### src/rtl/fp_ret_collector.sv
// Completion collector for the three-FPU half cluster: packs up to six unit
// completions per cycle into a circular queue and presents the two oldest entries.
module fp_ret_collector #(
  parameter int DEPTH    = 16,
  parameter int STALL_TH = 8,
  localparam int PW = $clog2(DEPTH),
  localparam int CW = PW + 1
) (
  input  logic          clk,
  input  logic          rst,
  input  logic          flush,
  input  logic [13:0]   u1_ret,
  input  logic [13:0]   u2_ret,
  input  logic [13:0]   u3_ret,
  input  logic [13:0]   u4_ret,
  input  logic [13:0]   u5_ret,
  input  logic [13:0]   u6_ret,
  input  logic          u1_ret_en,
  input  logic          u2_ret_en,
  input  logic          u3_ret_en,
  input  logic          u4_ret_en,
  input  logic          u5_ret_en,
  input  logic          u6_ret_en,
  output logic [16:0]   out0_data,
  output logic          out0_vld,
  output logic [16:0]   out1_data,
  output logic          out1_vld,
  input  logic [1:0]    out_take,
  output logic          issue_stall,
  output logic          overflow,
  output logic [CW-1:0] count
);

  logic [16:0]   q [DEPTH];
  logic [PW-1:0] rd_ptr;
  logic [PW-1:0] wr_ptr;

  logic [13:0]   ret_vec [6];
  logic [5:0]    ret_en;

  logic [CW-1:0] take_c;
  logic [CW-1:0] count_mid;
  logic [CW-1:0] free_slots;
  logic [CW-1:0] accepted;
  logic          drop;
  logic [5:0]    wr_en;
  logic [PW-1:0] wr_idx [6];

  assign ret_vec[0] = u1_ret;
  assign ret_vec[1] = u2_ret;
  assign ret_vec[2] = u3_ret;
  assign ret_vec[3] = u4_ret;
  assign ret_vec[4] = u5_ret;
  assign ret_vec[5] = u6_ret;
  assign ret_en     = {u6_ret_en, u5_ret_en, u4_ret_en, u3_ret_en, u2_ret_en, u1_ret_en};

  // Pop first, then pack arrivals into whatever room the pop left.
  always_comb begin
    take_c     = (CW'(out_take) > count) ? count : CW'(out_take);
    count_mid  = count - take_c;
    free_slots = CW'(DEPTH) - count_mid;
    accepted   = '0;
    drop       = 1'b0;
    for (int i = 0; i < 6; i++) begin
      wr_en[i]  = 1'b0;
      wr_idx[i] = wr_ptr + accepted[PW-1:0];
      if (ret_en[i]) begin
        if (accepted < free_slots) begin
          wr_en[i] = 1'b1;
          accepted = accepted + CW'(1);
        end else begin
          drop = 1'b1;
        end
      end
    end
  end

  // Queue storage carries data only, so it is never reset.
  always_ff @(posedge clk) begin
    if (rst && !flush) begin
      for (int i = 0; i < 6; i++) begin
        if (wr_en[i]) q[wr_idx[i]] <= {3'(i), ret_vec[i]};
      end
    end
  end

  always_ff @(posedge clk) begin
    if (!rst) begin
      rd_ptr   <= '0;
      wr_ptr   <= '0;
      count    <= '0;
      overflow <= 1'b0;
    end else if (flush) begin
      rd_ptr   <= '0;
      wr_ptr   <= '0;
      count    <= '0;
    end else begin
      rd_ptr   <= rd_ptr + take_c[PW-1:0];
      wr_ptr   <= wr_ptr + accepted[PW-1:0];
      count    <= count_mid + accepted;
      overflow <= overflow | drop;
    end
  end

  always_ff @(posedge clk) begin
    if (rst && !flush) begin
      assert (CW'(out_take) <= count)
        else $error("fp_ret_collector: out_take %0d exceeds occupancy %0d", out_take, count);
    end
  end

  // Output view depends on registered state only; stale entries read as zero.
  assign out0_vld    = (count >= CW'(1));
  assign out1_vld    = (count >= CW'(2));
  assign out0_data   = out0_vld ? q[rd_ptr] : '0;
  assign out1_data   = out1_vld ? q[rd_ptr + PW'(1)] : '0;
  assign issue_stall = (CW'(DEPTH) - count) < CW'(STALL_TH);

endmodule

### config.mk
export PLATFORM = asap7
export DESIGN_NAME = fp_ret_collector
export DESIGN_NICKNAME = d
export VERILOG_FILES = /design/src/rtl/fp_ret_collector.sv
export SDC_FILE = /design/constraint.sdc
export NUM_CORES = 2
export LEC_CHECK = 0
export ABC_AREA = 1
export BUFFER_PORTS_ARGS = -buffer_cell BUFx2_ASAP7_75t_R
export CORE_AREA = 1.2 1.2 49.6 49.8
export CORNER = BC
export CTS_CLUSTER_SIZE = 40
export DETAILED_ROUTE_END_ITERATION = 16
export DIE_AREA = 0 0 50.8 51
export PLACE_DENSITY = 0.47
export SYNTH_ARGS = -nofsm -noshare
export SYNTH_HDL_FRONTEND = slang
export SYNTH_SLANG_ARGS = --single-unit
export TNS_END_PERCENT = 5
### constraint.sdc
# times in ps, capacitances in fF
create_clock -name clk -period 1735 [get_ports clk]
set_clock_uncertainty 15 [all_clocks]
set_input_delay 86.75 -clock clk [delete_from_list [all_inputs] [get_ports clk]]
set_output_delay 86.75 -clock clk [all_outputs]
set_load 1 [all_outputs]
==> metrics.yaml <==
start_util: 0.239
wl_mm: 23.9
path_depth: 28
synthArstFlopShare: 0
grt_pass1_wl_mm: 31.3
viasPerCell: 9.43
cap_violations: 0
period_needed_ps: 998
clk_path_buf_depth: 3
clockRootBuffer: "BUFx16f"
nets: 4953
reg2reg_to: "q[5][3]$_DFFE_PP_"
timing.rr.start: "count[2]$_SDFF_PP0_"
drive_gt1_frac: 0.226
drt_iter0_drc: 1704
die_area_um2: 2590
clkTransAtPathRegs_ps: 16
pwr-share-comb: 0.658
area_delta_synth_final_pct: -0.324
worst-path-max-fanout: 43
slew_headroom: 0.192
syn_inst: 5149
synth_top_area_frac: 0.150
power-per-cell-area_nw_per_um2: 4150
setup_tns_ps: 0
arrival_ps: 1035
yosysSeqAreaShare: 0.150
h-tree-depth: 1
ys_ff_latch: 286
io_buffer_count: 137
path_class: "flop to flop"
hold_buffers: 0
postRouteAntennaNets: 0
synthFlopType: "DFFHQNx1"
ir_drop_uv: 2290
critPathMaxStageDelay_ps: 86
pin_count: 138
first_global_vias: 38400
rsz0062_at_grt: "no"
p_int_mw: 1.15
p_seq_frac: 0.223
vias: 50100
slew_viol_final: 0
timing.final.ws_setup_ps: 737
core_area_um2: 2340
switching_share: 0.500
fin_crit_sh: 0.575
tightestPinTransition_ps: 259
ctsResizeCount: 0
numCtsBuffers: 18
fill_cells: 10700
yosysUniqueCellTypes: 46
yosysWarnings: 1
diodes: 0
endpoint_kind: "flop"
layout_common_cells: "617 x NAND2x1, 505 x NOR2x1, 475 x AO21x1"
reg2reg_depth: 28
syn-cell-area_um2: 558
tritoncts: "done"
drcViolationCount: 0
cts.sinks: 286
wl_per_cell_um: 4.51
crit_start: "count[2]$_SDFF_PP0_"
grt_usage: 0.104
fmax_ghz: 1.00
power_mw: 2.31
hold_viol: 0
std_cell_rows: 179
cp_top_family: "simple AND/OR/NAND/NOR gates"
required_ps: 1772
insertion_delay_ps: 66
synth_nets: 5255
yosys-top-cells-area: "DFFHQNx1 15%, NAND2x1 9.7%, OAI21x1 8.6%"
gp_congestion: 0.664
pwr-share-clk: 0.119
grt_overflow: 0
synth_area_per_cell_um2: 0.108
path_buf_inv: 4
post-dp-hpwl_mm: 18.6
cp-start-kind: "flop"
p_sw_mw: 1.15
cp_slowest_cell: "FAx1"
die_w_um: 50.8
p_leak_nw: 341
synth_top_cell_by_area: "DFFHQNx1"
die_h_um: 51
finalSetupViolCount: 0
r2r_slack_ps: 737
fin_util: 0.238
grt_max_degree: 86
min_path_type: "input port to flop"
final_common_cell: "NAND2x1"
post-place-ws_ps: 724
status: "finished clean"
post-cts-setup-buffers: 0
crit_end: "q[5][3]$_DFFE_PP_"
firstDrtPassIters: 6
==> cell usage after synthesis (2+ instances only) <==
| cell type | count |
|---|---|
| AND2x2 | 109 |
| AND3x1 | 332 |
| AND5x1 | 4 |
| AO21x1 | 475 |
| AO221x1 | 213 |
| AO22x1 | 5 |
| AO31x2 | 2 |
| AOI211x1 | 30 |
| AOI21x1 | 276 |
| AOI221x1 | 14 |
| AOI22x1 | 31 |
| BUFx10 | 3 |
| BUFx12f | 10 |
| BUFx2 | 473 |
| BUFx3 | 14 |
| BUFx4f | 6 |
| BUFx6f | 5 |
| DFFHQNx1 | 286 |
| FAx1 | 11 |
| INVx1 | 464 |
| INVx2 | 4 |
| INVx3 | 2 |
| INVx4 | 12 |
| INVx5 | 3 |
| NAND2x1 | 617 |
| NAND2x2 | 204 |
| NAND3x1 | 66 |
| NAND3x2 | 20 |
| NOR2x1 | 512 |
| NOR2x2 | 4 |
| NOR3x1 | 4 |
| NOR3x2 | 3 |
| OA211x2 | 142 |
| OA21x2 | 334 |
| OA221x2 | 2 |
| OAI21x1 | 413 |
| OR3x1 | 2 |
| OR4x1 | 13 |
| OR5x1 | 3 |
| XNOR2x2 | 3 |
| XOR2x2 | 18 |
==> stage by stage <==
stage	cell area, um^2	hold WS, ps	std cells
2_1_floorplan	558	29.3	5149
3_3_place_gp	546	30.6	5275
3_5_place_dp	546	30.8	5275
4_1_cts	556	8.65	5307
5_1_grt	556	18.5	5307
6_report	556	22.4	5307
==> power by group through the flow <==
stage	Clock, mW	Combinational (mW)	Sequential, mW
floorplan	0	1.32	0.502
global placement	0	1.50	0.525
detailed placement	0	1.50	0.525
CTS	0.275	1.50	0.516
global route	0.283	1.57	0.521
finish	0.274	1.52	0.516
==> final cells by class <==
class | instances | area, um^2 | area share
sequential | 286 | 83.5 | 0.150
clock buffer | 29 | 9.99 | 0.0180
clock inverter | 3 | 0.306 | 0.000551
inverter | 485 | 22.1 | 0.0397
multi-input combinational | 3866 | 412 | 0.742
timing repair buffer | 190 | 14.8 | 0.0266
tap | 448 | 13.1 | 0.0235
==> how the worst min path moves through the flow <==
stage / start / to / slack, ps / cells after the start
floorplan: overflow$_SDFFE_PN0N_ / overflow$_SDFFE_PN0N_ / 29 / 2
global placement: overflow$_SDFFE_PN0N_ / overflow$_SDFFE_PN0N_ / 31 / 2
detailed placement: overflow$_SDFFE_PN0N_ / overflow$_SDFFE_PN0N_ / 31 / 2
CTS: rst / overflow$_SDFFE_PN0N_ / 9 / 2
global route: rst / overflow$_SDFFE_PN0N_ / 19 / 2
finish: rst / overflow$_SDFFE_PN0N_ / 22 / 2
==> layer usage <==
layer	wire length [um]	up-vias	GRT usage
M1	-	16900	-
M2	9730	28600	0.265
M3	10900	4169	0.199
M4	2630	393	0.0255
M5	676	6	0.0181
M6	8	0	0.000352
M7	0	-	0
==> sequential cells by signal (all words and copies together) (netlist names) <==
signal and count:
q 272, rd_ptr 4, wr_ptr 4, count 5, overflow 1
==> cell families (layout without fill, tap and decap cells) <==
family                     after synthesis  count (layout)  share of synthesized area
AOI/OAI and AO/OA                     1938            1938                      0.391
xor gates and xnor gates                22              22                    0.00635
adders and majority gates               11              11                    0.00403
buffers and inverters                  997             707                      0.112
DFF                                    286             286                      0.150
and+or+nand+nor                       1895            1895                      0.337
Note: power is estimated with default switching activity, not from simulation.
